`config.mk`:
```
export PLATFORM = ihp-sg13g2
export DESIGN_NAME = multicycle_ctrl
export DESIGN_NICKNAME = d
export VERILOG_FILES = /design/src/rtl/ctrl_pkg.sv /design/src/rtl/alu_op_decode.sv /design/src/rtl/multicycle_ctrl.sv
export SDC_FILE = /design/constraint.sdc
export NUM_CORES = 1
export LEC_CHECK = 0
export BUFFER_PORTS_ARGS = -buffer_cell sg13g2_buf_2
export CORE_ASPECT_RATIO = 1.25
export CORE_MARGIN = 17
export CORE_UTILIZATION = 35
export DETAILED_ROUTE_END_ITERATION = 8
export PLACE_DENSITY_LB_ADDON = 0.05
export SLEW_MARGIN = 30
export SYNTH_ARGS = -nofsm -noshare
export SYNTH_HDL_FRONTEND = slang
export SYNTH_SLANG_ARGS = --single-unit
```
`constraint.sdc`:
```
create_clock -name clk -period 1.4 [get_ports clk]
set_clock_uncertainty 0.05 [all_clocks]
set_input_delay 0.21 -clock clk [delete_from_list [all_inputs] [get_ports clk]]
set_output_delay 0.21 -clock clk [all_outputs]
set_load 0.02 [all_outputs]
```
`src/rtl/ctrl_pkg.sv`:
```
`default_nettype none
// ============================================================================
//  Module      : ctrl_pkg
//  Description : Shared types and encodings for the multi-cycle RV32I-subset
//                control unit: FSM states, ALU op codes, opcodes and the
//                datapath mux-select encodings.
//  Revision    : 1.0 - initial release
// ============================================================================
package ctrl_pkg;

  typedef enum logic [3:0] {
    S_FETCH    = 4'd0,
    S_DECODE   = 4'd1,
    S_EXEC_R   = 4'd2,
    S_EXEC_I   = 4'd3,
    S_ALU_WB   = 4'd4,
    S_MEM_ADDR = 4'd5,
    S_MEM_RD   = 4'd6,
    S_MEM_WB   = 4'd7,
    S_MEM_WR   = 4'd8,
    S_BRANCH   = 4'd9,
    S_JAL      = 4'd10
  } state_t;

  // ALU operation codes
  localparam logic [2:0] ALU_ADD = 3'b000;
  localparam logic [2:0] ALU_SUB = 3'b001;
  localparam logic [2:0] ALU_AND = 3'b010;
  localparam logic [2:0] ALU_OR  = 3'b011;
  localparam logic [2:0] ALU_XOR = 3'b100;

  // Supported major opcodes
  localparam logic [6:0] OP_R      = 7'b0110011;
  localparam logic [6:0] OP_I      = 7'b0010011;
  localparam logic [6:0] OP_LOAD   = 7'b0000011;
  localparam logic [6:0] OP_STORE  = 7'b0100011;
  localparam logic [6:0] OP_BRANCH = 7'b1100011;
  localparam logic [6:0] OP_JAL    = 7'b1101111;

  // ALU operand A select
  localparam logic [1:0] SRCA_PC    = 2'b00;
  localparam logic [1:0] SRCA_OLDPC = 2'b01;
  localparam logic [1:0] SRCA_RS1   = 2'b10;

  // ALU operand B select
  localparam logic [1:0] SRCB_RS2  = 2'b00;
  localparam logic [1:0] SRCB_IMM  = 2'b01;
  localparam logic [1:0] SRCB_FOUR = 2'b10;

  // Register write-back source select
  localparam logic [1:0] RES_ALUOUT = 2'b00;
  localparam logic [1:0] RES_MEM    = 2'b01;
  localparam logic [1:0] RES_ALU    = 2'b10;
  localparam logic [1:0] RES_PC     = 2'b11;

  // Immediate format select
  localparam logic [2:0] IMM_I = 3'b000;
  localparam logic [2:0] IMM_S = 3'b001;
  localparam logic [2:0] IMM_B = 3'b010;
  localparam logic [2:0] IMM_J = 3'b011;

  // Immediate format implied by an opcode; unknown opcodes fall back to I
  function automatic logic [2:0] imm_src_of(input logic [6:0] op);
    logic [2:0] sel;
    case (op)
      OP_STORE:  sel = IMM_S;
      OP_BRANCH: sel = IMM_B;
      OP_JAL:    sel = IMM_J;
      default:   sel = IMM_I;
    endcase
    return sel;
  endfunction

endpackage : ctrl_pkg
`default_nettype wire

```
`src/rtl/alu_op_decode.sv`:
```
`default_nettype none
// ============================================================================
//  Module      : alu_op_decode
//  Description : Maps (opcode, funct3, funct7[5]) to the 3-bit ALU op code
//                and flags whether the combination is a supported R/I op.
//  Revision    : 1.0 - initial release
// ============================================================================
module alu_op_decode (
  input  logic [6:0] opcode,
  input  logic [2:0] funct3,
  input  logic       funct7_5,
  output logic [2:0] alu_ctrl,
  output logic       legal
);
  import ctrl_pkg::*;

  logic w_is_r;
  logic w_is_alu_op;

  assign w_is_r      = (opcode == OP_R);
  assign w_is_alu_op = (opcode == OP_R) || (opcode == OP_I);

  // funct3 selects the operation; funct7[5] only matters for R-type (sub)
  always_comb begin
    alu_ctrl = ALU_ADD;
    legal    = 1'b0;
    case (funct3)
      3'b000: begin
        alu_ctrl = (w_is_r && funct7_5) ? ALU_SUB : ALU_ADD;
        legal    = 1'b1;
      end
      3'b100: begin
        alu_ctrl = ALU_XOR;
        legal    = !(w_is_r && funct7_5);
      end
      3'b110: begin
        alu_ctrl = ALU_OR;
        legal    = !(w_is_r && funct7_5);
      end
      3'b111: begin
        alu_ctrl = ALU_AND;
        legal    = !(w_is_r && funct7_5);
      end
      default: begin
        alu_ctrl = ALU_ADD;
        legal    = 1'b0;
      end
    endcase
    if (!w_is_alu_op) begin
      legal = 1'b0;
    end
  end

endmodule : alu_op_decode
`default_nettype wire

```
`src/rtl/multicycle_ctrl.sv`:
```
`default_nettype none
// ============================================================================
//  Module      : multicycle_ctrl
//  Description : Multi-cycle FSM controller for the RV32I-subset datapath.
//                Fetches over valid/ready, decodes latched fields and drives
//                mux selects, strobes and the ALU op code.
//  Revision    : 1.0 - initial release
// ============================================================================
module multicycle_ctrl #(
  parameter int DATA_WIDTH = 32
) (
  input  logic                  clk,
  input  logic                  rst_n,
  input  logic [DATA_WIDTH-1:0] instr,
  input  logic                  instr_valid,
  output logic                  instr_ready,
  input  logic                  EQ,
  input  logic                  mem_ready,
  output logic [2:0]            ALUctrl,
  output logic [1:0]            ALUSrcA,
  output logic [1:0]            ALUSrcB,
  output logic [2:0]            ImmSrc,
  output logic [1:0]            ResultSrc,
  output logic                  PCsrc,
  output logic                  PCWrite,
  output logic                  IRWrite,
  output logic                  RegWrite,
  output logic                  MemRead,
  output logic                  MemWrite,
  output logic                  illegal
);
  import ctrl_pkg::*;

  state_t     r_state;
  logic [6:0] r_opcode;
  logic [2:0] r_funct3;
  logic       r_funct7_5;

  logic [2:0] w_alu_ctrl;
  logic       w_alu_legal;
  logic       w_decode_legal;
  state_t     w_decode_next;

  // Only opcode, funct3 and funct7[5] are needed by the controller
  logic w_unused_instr_bits;
  assign w_unused_instr_bits = ^{instr[DATA_WIDTH-1:31], instr[29:15], instr[11:7]};

  alu_op_decode u_alu_op_decode (
    .opcode   (r_opcode),
    .funct3   (r_funct3),
    .funct7_5 (r_funct7_5),
    .alu_ctrl (w_alu_ctrl),
    .legal    (w_alu_legal)
  );

  // Legality check and dispatch target for the DECODE state
  always_comb begin
    w_decode_legal = 1'b0;
    w_decode_next  = S_FETCH;
    case (r_opcode)
      OP_R: begin
        w_decode_legal = w_alu_legal;
        w_decode_next  = S_EXEC_R;
      end
      OP_I: begin
        w_decode_legal = w_alu_legal;
        w_decode_next  = S_EXEC_I;
      end
      OP_LOAD, OP_STORE: begin
        w_decode_legal = (r_funct3 == 3'b010);
        w_decode_next  = S_MEM_ADDR;
      end
      OP_BRANCH: begin
        w_decode_legal = (r_funct3 == 3'b000) || (r_funct3 == 3'b001);
        w_decode_next  = S_BRANCH;
      end
      OP_JAL: begin
        w_decode_legal = 1'b1;
        w_decode_next  = S_JAL;
      end
      default: begin
        w_decode_legal = 1'b0;
        w_decode_next  = S_FETCH;
      end
    endcase
    if (!w_decode_legal) begin
      w_decode_next = S_FETCH;
    end
  end

  // State register and instruction-field latch
  always_ff @(posedge clk) begin
    if (!rst_n) begin
      r_state    <= S_FETCH;
      r_opcode   <= 7'd0;
      r_funct3   <= 3'd0;
      r_funct7_5 <= 1'b0;
    end else begin
      case (r_state)
        S_FETCH: begin
          if (instr_valid) begin
            r_opcode   <= instr[6:0];
            r_funct3   <= instr[14:12];
            r_funct7_5 <= instr[30];
            r_state    <= S_DECODE;
          end
        end
        S_DECODE:           r_state <= w_decode_next;
        S_EXEC_R, S_EXEC_I: r_state <= S_ALU_WB;
        S_ALU_WB:           r_state <= S_FETCH;
        S_MEM_ADDR:         r_state <= (r_opcode == OP_LOAD) ? S_MEM_RD : S_MEM_WR;
        S_MEM_RD:           if (mem_ready) r_state <= S_MEM_WB;
        S_MEM_WB:           r_state <= S_FETCH;
        S_MEM_WR:           if (mem_ready) r_state <= S_FETCH;
        S_BRANCH, S_JAL:    r_state <= S_FETCH;
        default:            r_state <= S_FETCH;
      endcase
    end
  end

  // Moore outputs; fetch strobes gated by instr_valid, branch PCWrite by EQ,
  // and everything forced low while reset is asserted
  always_comb begin
    instr_ready = 1'b0;
    ALUctrl     = ALU_ADD;
    ALUSrcA     = SRCA_PC;
    ALUSrcB     = SRCB_RS2;
    ImmSrc      = imm_src_of(r_opcode);
    ResultSrc   = RES_ALUOUT;
    PCsrc       = 1'b0;
    PCWrite     = 1'b0;
    IRWrite     = 1'b0;
    RegWrite    = 1'b0;
    MemRead     = 1'b0;
    MemWrite    = 1'b0;
    illegal     = 1'b0;
    case (r_state)
      S_FETCH: begin
        instr_ready = 1'b1;
        if (instr_valid) begin
          IRWrite = 1'b1;
          PCWrite = 1'b1;
          ALUSrcB = SRCB_FOUR;
        end
      end
      S_DECODE: begin
        ALUSrcA = SRCA_OLDPC;
        ALUSrcB = SRCB_IMM;
        illegal = !w_decode_legal;
      end
      S_EXEC_R: begin
        ALUSrcA = SRCA_RS1;
        ALUSrcB = SRCB_RS2;
        ALUctrl = w_alu_ctrl;
      end
      S_EXEC_I: begin
        ALUSrcA = SRCA_RS1;
        ALUSrcB = SRCB_IMM;
        ALUctrl = w_alu_ctrl;
      end
      S_ALU_WB: begin
        RegWrite  = 1'b1;
        ResultSrc = RES_ALUOUT;
      end
      S_MEM_ADDR: begin
        ALUSrcA = SRCA_RS1;
        ALUSrcB = SRCB_IMM;
      end
      S_MEM_RD:   MemRead = 1'b1;
      S_MEM_WB: begin
        RegWrite  = 1'b1;
        ResultSrc = RES_MEM;
      end
      S_MEM_WR:   MemWrite = 1'b1;
      S_BRANCH: begin
        ALUSrcA = SRCA_RS1;
        ALUSrcB = SRCB_RS2;
        ALUctrl = ALU_SUB;
        PCsrc   = 1'b1;
        PCWrite = r_funct3[0] ? !EQ : EQ;
      end
      S_JAL: begin
        PCWrite   = 1'b1;
        PCsrc     = 1'b1;
        RegWrite  = 1'b1;
        ResultSrc = RES_PC;
      end
      default: ;
    endcase
    if (!rst_n) begin
      instr_ready = 1'b0;
      ALUctrl     = 3'b000;
      ALUSrcA     = 2'b00;
      ALUSrcB     = 2'b00;
      ImmSrc      = 3'b000;
      ResultSrc   = 2'b00;
      PCsrc       = 1'b0;
      PCWrite     = 1'b0;
      IRWrite     = 1'b0;
      RegWrite    = 1'b0;
      MemRead     = 1'b0;
      MemWrite    = 1'b0;
      illegal     = 1'b0;
    end
  end

endmodule : multicycle_ctrl
`default_nettype wire

```
==> results of run 1 <==
==> stage by stage <==
stage	utilization	power [mW]	hold WS (ps)
2_1_floorplan	-	0.851	227
3_3_place_gp	0.421	0.913	241
3_5_place_dp	0.421	0.917	244
4_1_cts	0.453	1.17	143
5_1_grt	0.464	1.24	139
6_report	0.464	1.17	149
==> power breakdown <==
part           internal (mW)  total (mW)  switching (mW)
Combinational          0.116       0.269           0.154
Sequential             0.633       0.666          0.0337
Clock                  0.133       0.238           0.105
Total                  0.881        1.17           0.292
==> registers in the layout (all words and copies together) (netlist names) <==
| name | count |
|---|---|
| r_funct3 | 3 |
| r_funct7_5 | 1 |
| r_state | 4 |
| r_opcode | 7 |
==> metal layers <==
metal	share of wire	track usage
Metal2	0.62	0.164
Metal3	0.35	0.0740
Metal5	0	0
Metal4	0.030	0
==> worst paths after layout <==
kind | startpoint | endpoint | slack (ps) | depth (start not counted)
hold / removal | instr[2] | r_opcode[2] | 150 | 3
setup reg to reg | r_opcode[2] | r_state[1] | 70 | 11
setup / recovery | r_opcode[2] | illegal | -5 | 7
hold reg to reg | r_funct7_5 | r_funct7_5 | 250 | 2
==> cell usage in the layout, fill, tap and decap left out, types with 4 or more instances in the layout <==
| cell type | instances |
|---|---|
| a21oi_1 | 20 |
| and2_1 | 9 |
| buf_1 | 28 |
| buf_2 | 35 |
| buf_4 | 6 |
| dfrbpq_1 | 9 |
| dfrbpq_2 | 6 |
| inv_1 | 6 |
| nand2_1 | 21 |
| nand2b_1 | 6 |
| nand3_1 | 15 |
| nor2_1 | 9 |
| nor2b_1 | 4 |
| nor3_1 | 5 |
| nor4_1 | 4 |
| nor4_2 | 4 |
| o21ai_1 | 8 |
| tiehi | 15 |
==> cells by family after synthesis <==
logic type / Yosys count
compound gates: 37
xor+xnor: 1
buf+inv: 19
flops: 15
mux: 2
other cells: 2
simple gates: 93
==> critical path, stage by stage (launching register included) <==
cell      delay (ps)
dfrbpq_1         180
or2_2            150
buf_4            100
nor4_2           120
a22oi_1          130
and2_1           110
and2_1            90
buf_8             80
==> cell type report <==
cell class,instances,area share
repair buffers,65,0.196
clock inverters,1,0.00191
clock buffers,5,0.0255
inverters,6,0.0121
multi-input cells,133,0.461
flip-flops and latches,15,0.262
tie cells,16,0.0408
==> repair_timing <==
action | in CTS | in global routing
setup buffers | 13 | 6
resized for setup | 3 | 9
hold buffers | 0 | 0
pin swaps | 4 | 7
setup endpoints to repair | 2 | 7
==> out/results.ini, run 1 <==
[setup_path]
worst-setup-path-type = flop to output pin
start_kind = flop
arrival_ps = 1140
crit_path_max_fanout = 5
worstPathRequired_ps = 1140
cp-end-kind = output pin

[synth]
syn_area_um2 = 2220
synth_area_leader_cell = dfrbpq_1
synth_top_area_share = 0.331
synth_common_cells = nand2_1, a21oi_1, dfrbpq_1, nand3_1
synth_compound_area_frac = 0.166
synthSimpleGateAreaFrac = 0.393
synth_mux_area_frac = 0.0163
synth_area_leaders = dfrbpq_1, a21oi_1, nand2_1, nand3_1, and2_1
syn-instance-count = 169
synth.most_common_cell = nand2_1
synth_xor_area_frac = 0.00653
synth_comb_area_leader = simple AND/OR/NAND/NOR gates
yosysWarnings = 1
synthFlopType = dfrbpq_1
ys_types = 31
synth_area_per_cell_um2 = 13.2
synth_seq_cells = 15
ys_seq_area_frac = 0.331

[floorplanning]
ios = 57
die_w_um = 105
initial_utilization = 0.362
core_um2 = 6130
die-area_um2 = 13000
die_y_um = 123
rows = 23
taps = 0

[layout]
final_cells = 241
synthToLayoutAreaGrowth_pct = 28.0
fin_area_um2 = 2840
register_area_um2 = 746
fillers = 420
layout-drive-gt1-share = 0.257
antennaDiodeCount = 0
final_nets = 279
multiInputGateArea_um2 = 1310

[global_route]
grt_pass1_vias = 1329
gr-total-overflow = 0
antenna_found_initial = 0
grt_pass1_wl_mm = 8.22
grt_usage = 0.0571
grt_max_degree = 9

[placed_design]
dpl_worst_slack_ps = 175
routabilityCongestion = 0.465
dpl.hpwl_mm = 4.05
placed_cells = 217
dpl-instance-area_um2 = 2580
portBuffers = 34

[routing]
drtIter0Drc = 74
post-route-drc-count = 0
ant_nets = 0
dr.pass1.iters = 4
wl_mm = 5.30
vias = 1369
route.metal4.wl_um = 158
post_drt_wl_per_cell_um = 22.0
dr_wl_metal3_mm = 1.83
drt-metal2-wl_mm = 3.31
via_per_inst = 5.68

[pwr]
powerDensity_nw_per_um2 = 413
power.leakage_nw = 210
ir_drop_mv = 3.54

[outcome]
violations = setup timing
status = complete, but fails checks

[clock_tree]
insertion_delay_ps = 180
htree_levels = 2
cts-buffers-inserted = 5
clk_pin_slew_worst_paths_ps = 40
tritoncts = done
cts_buffer_depth = 2
clock_sinks = 15
clockRootBuffer = buf_4

[timing]
final-hold-violation-count = 0
maxSlewHeadroom = 0.912
slew_viol_final = 0
drv_fanout = 0
tightest_slew_ps = 221
period_needed_ps = 1400
rsz0062_at_grt = true
setup-tns-final_ps = -4.61
layout_setup_ws_ps = -4.61
finalSetupViolCount = 1
min_period_over_period = 1.00
max_freq_mhz = 712

[run]
max_cap_violations = 0

[worst_hold_path]
min_path_type = input port to flop

(Power assumes the default switching activity.)
==> run 2: changes to the inputs <==
Settings changed: CORE_ASPECT_RATIO 1.25 to 1.2.
==> out/results.ini, run 2 (synthesis results as in run 1) <==
[setup_path]
r2r_cells = 10  ; -1
worst-setup-path-type = flop to output pin
cp-end-kind = output pin
arrival_ps = 1140  ; about the same
worst-r2r-setup-slack_ps = 70  ; about the same
crit_path_max_fanout = 4  ; -1
start_kind = flop
worstPathRequired_ps = 1140  ; about the same
r2r-end = r_state[1]
r2r_start = r_opcode[3]

[layout]
mostFrequentLayoutCells = buf_2, buf_1, a21oi_1, nand2_1
top_register = r_opcode
antennaDiodeCount = 0  ; unchanged
layout-drive-gt1-share = 0.244  ; -0.0135
final_nets = 280  ; +0.36%
largest_registers = r_opcode (7), r_state (4), r_funct3 (3)
synthToLayoutAreaGrowth_pct = 27.9  ; about the same
fillers = 398  ; -5.2%
postLayoutCoreUtil = 0.475  ; +0.0111
final_cells = 242  ; +0.41%
layout_commonest_cell = buf_2
largest_reg_flops = 7  ; unchanged

[timing]
layout_setup_ws_ps = -4.59  ; +0.0264 ps
rsz0062_at_grt = true
tightest_slew_ps = 200  ; -21.4 ps
max_freq_mhz = 712  ; about the same
slew_viol_final = 0  ; unchanged
maxSlewHeadroom = 0.920  ; +0.00854
period_needed_ps = 1400  ; -0.0264 ps
min_period_over_period = 1.00  ; about the same
finalSetupViolCount = 1  ; unchanged
final-hold-violation-count = 0  ; unchanged
drv_fanout = 0  ; unchanged
setup-tns-final_ps = -4.59  ; +0.0264 ps

[outcome]
violations = setup timing
status = complete, but fails checks

[clock_tree]
htree_levels = 2  ; unchanged
cts-buffers-inserted = 5  ; unchanged
tritoncts = done
postCtsHoldBufs = 0  ; unchanged
cts_buffer_depth = 2  ; unchanged
clockRootBuffer = buf_4
clock_sinks = 15  ; unchanged
insertion_delay_ps = 180  ; about the same
clk_pin_slew_worst_paths_ps = 40  ; about the same

[floorplanning]
die_y_um = 121  ; -1.5%
die-area_um2 = 12900  ; about the same
ios = 57  ; unchanged
taps = 0  ; unchanged
die_w_um = 107  ; +1.4%
rows = 22  ; -4.3%
initial_utilization = 0.371  ; +0.00889
core_um2 = 5990  ; -2.4%

[run]
max_cap_violations = 0  ; unchanged

[routing]
vias = 1325  ; -3.2%
dr.pass1.iters = 4  ; unchanged
post-route-drc-count = 0  ; unchanged
post_drt_wl_per_cell_um = 21.1  ; -4.2%
drtIter0Drc = 87  ; +18%
wl_mm = 5.10  ; -3.8%
via_per_inst = 5.48  ; -3.6%
ant_nets = 0  ; unchanged

[placed_design]
portBuffers = 34  ; unchanged
dpl_worst_slack_ps = 172  ; -2.42 ps
placed_cells = 217  ; unchanged
routabilityCongestion = 0.472  ; +1.5%
dpl.hpwl_mm = 3.93  ; -2.9%

[pwr]
p_total_mw = 1.17  ; -0.15%
ir_drop_mv = 3.04  ; -14%
powerDensity_nw_per_um2 = 412  ; about the same
power.leakage_nw = 204  ; -2.9%

[worst_hold_path]
min_from = instr[3]
worstHoldEndpoint = r_opcode[3]
whs_path_depth = 3  ; unchanged
min_path_type = input port to flop

[global_route]
grt_pass1_vias = 1332  ; +0.23%
grt_usage = 0.0557  ; -0.00142
gr-total-overflow = 0  ; unchanged
antenna_found_initial = 0  ; unchanged
grt_pass1_wl_mm = 7.93  ; -3.5%
grt_max_degree = 9  ; unchanged

## run 2: worst max path at each step
stage | startpoint | slack (ps) | endpoint | cells past startpoint
floorplan | r_state[1] | 210 | PCWrite | 5
global placement | r_opcode[2] | 160 | illegal | 6
detailed placement | r_opcode[2] | 170 | illegal | 6
CTS | r_opcode[3] | -10 | illegal | 6
global route | r_opcode[3] | -90 | illegal | 6
finish | r_opcode[3] | -5 | illegal | 7
## run 2: timing repair
item                                    CTS  global route
setup buffers                            14             6
resized for setup                         6             7
endpoints found under the hold margin     0             0
pin swaps                                 3             8
endpoints found under the setup margin    4            10
## run 2: layout make-up
class	count	area, um^2	area share
clock buffer	5	72.6	0.0255
clock inverter	1	5.44	0.00191
inverter	6	32.7	0.0115
multi-input combinational	133	1310	0.461
sequential	15	742	0.261
tie	16	116	0.0408
timing repair buffer	66	564	0.198
## run 2: routing by layer
metal,GRT usage,vias to the layer above,part of all wire,wire length (um)
Metal5,0,-,0,0
Metal4,0,0,0.038,193
Metal3,0.0719,34,0.35,1790
Metal2,0.162,568,0.61,3120
Metal1,-,723,-,-
## run 2: worst max-delay path, cell delays in order (launching register included)
cell and delay, ps:
dfrbpq_2 180, or2_2 150, buf_1 100, nor4_1 130, a22oi_1 130, and2_1 100
and2_1 90, buf_8 80
## run 2: metrics by stage
step	instance area (um^2)	hold WS, ps
2_1_floorplan	2320	227
3_3_place_gp	2580	241
3_5_place_dp	2580	246
4_1_cts	2790	142
5_1_grt	2840	142
6_report	2840	150
## run 2: where the power goes
part           internal (mW)  switching, mW  total, mW
Clock                  0.133          0.102      0.235
Sequential             0.631         0.0325      0.664
Combinational          0.119          0.155      0.273
Total                  0.883          0.289       1.17
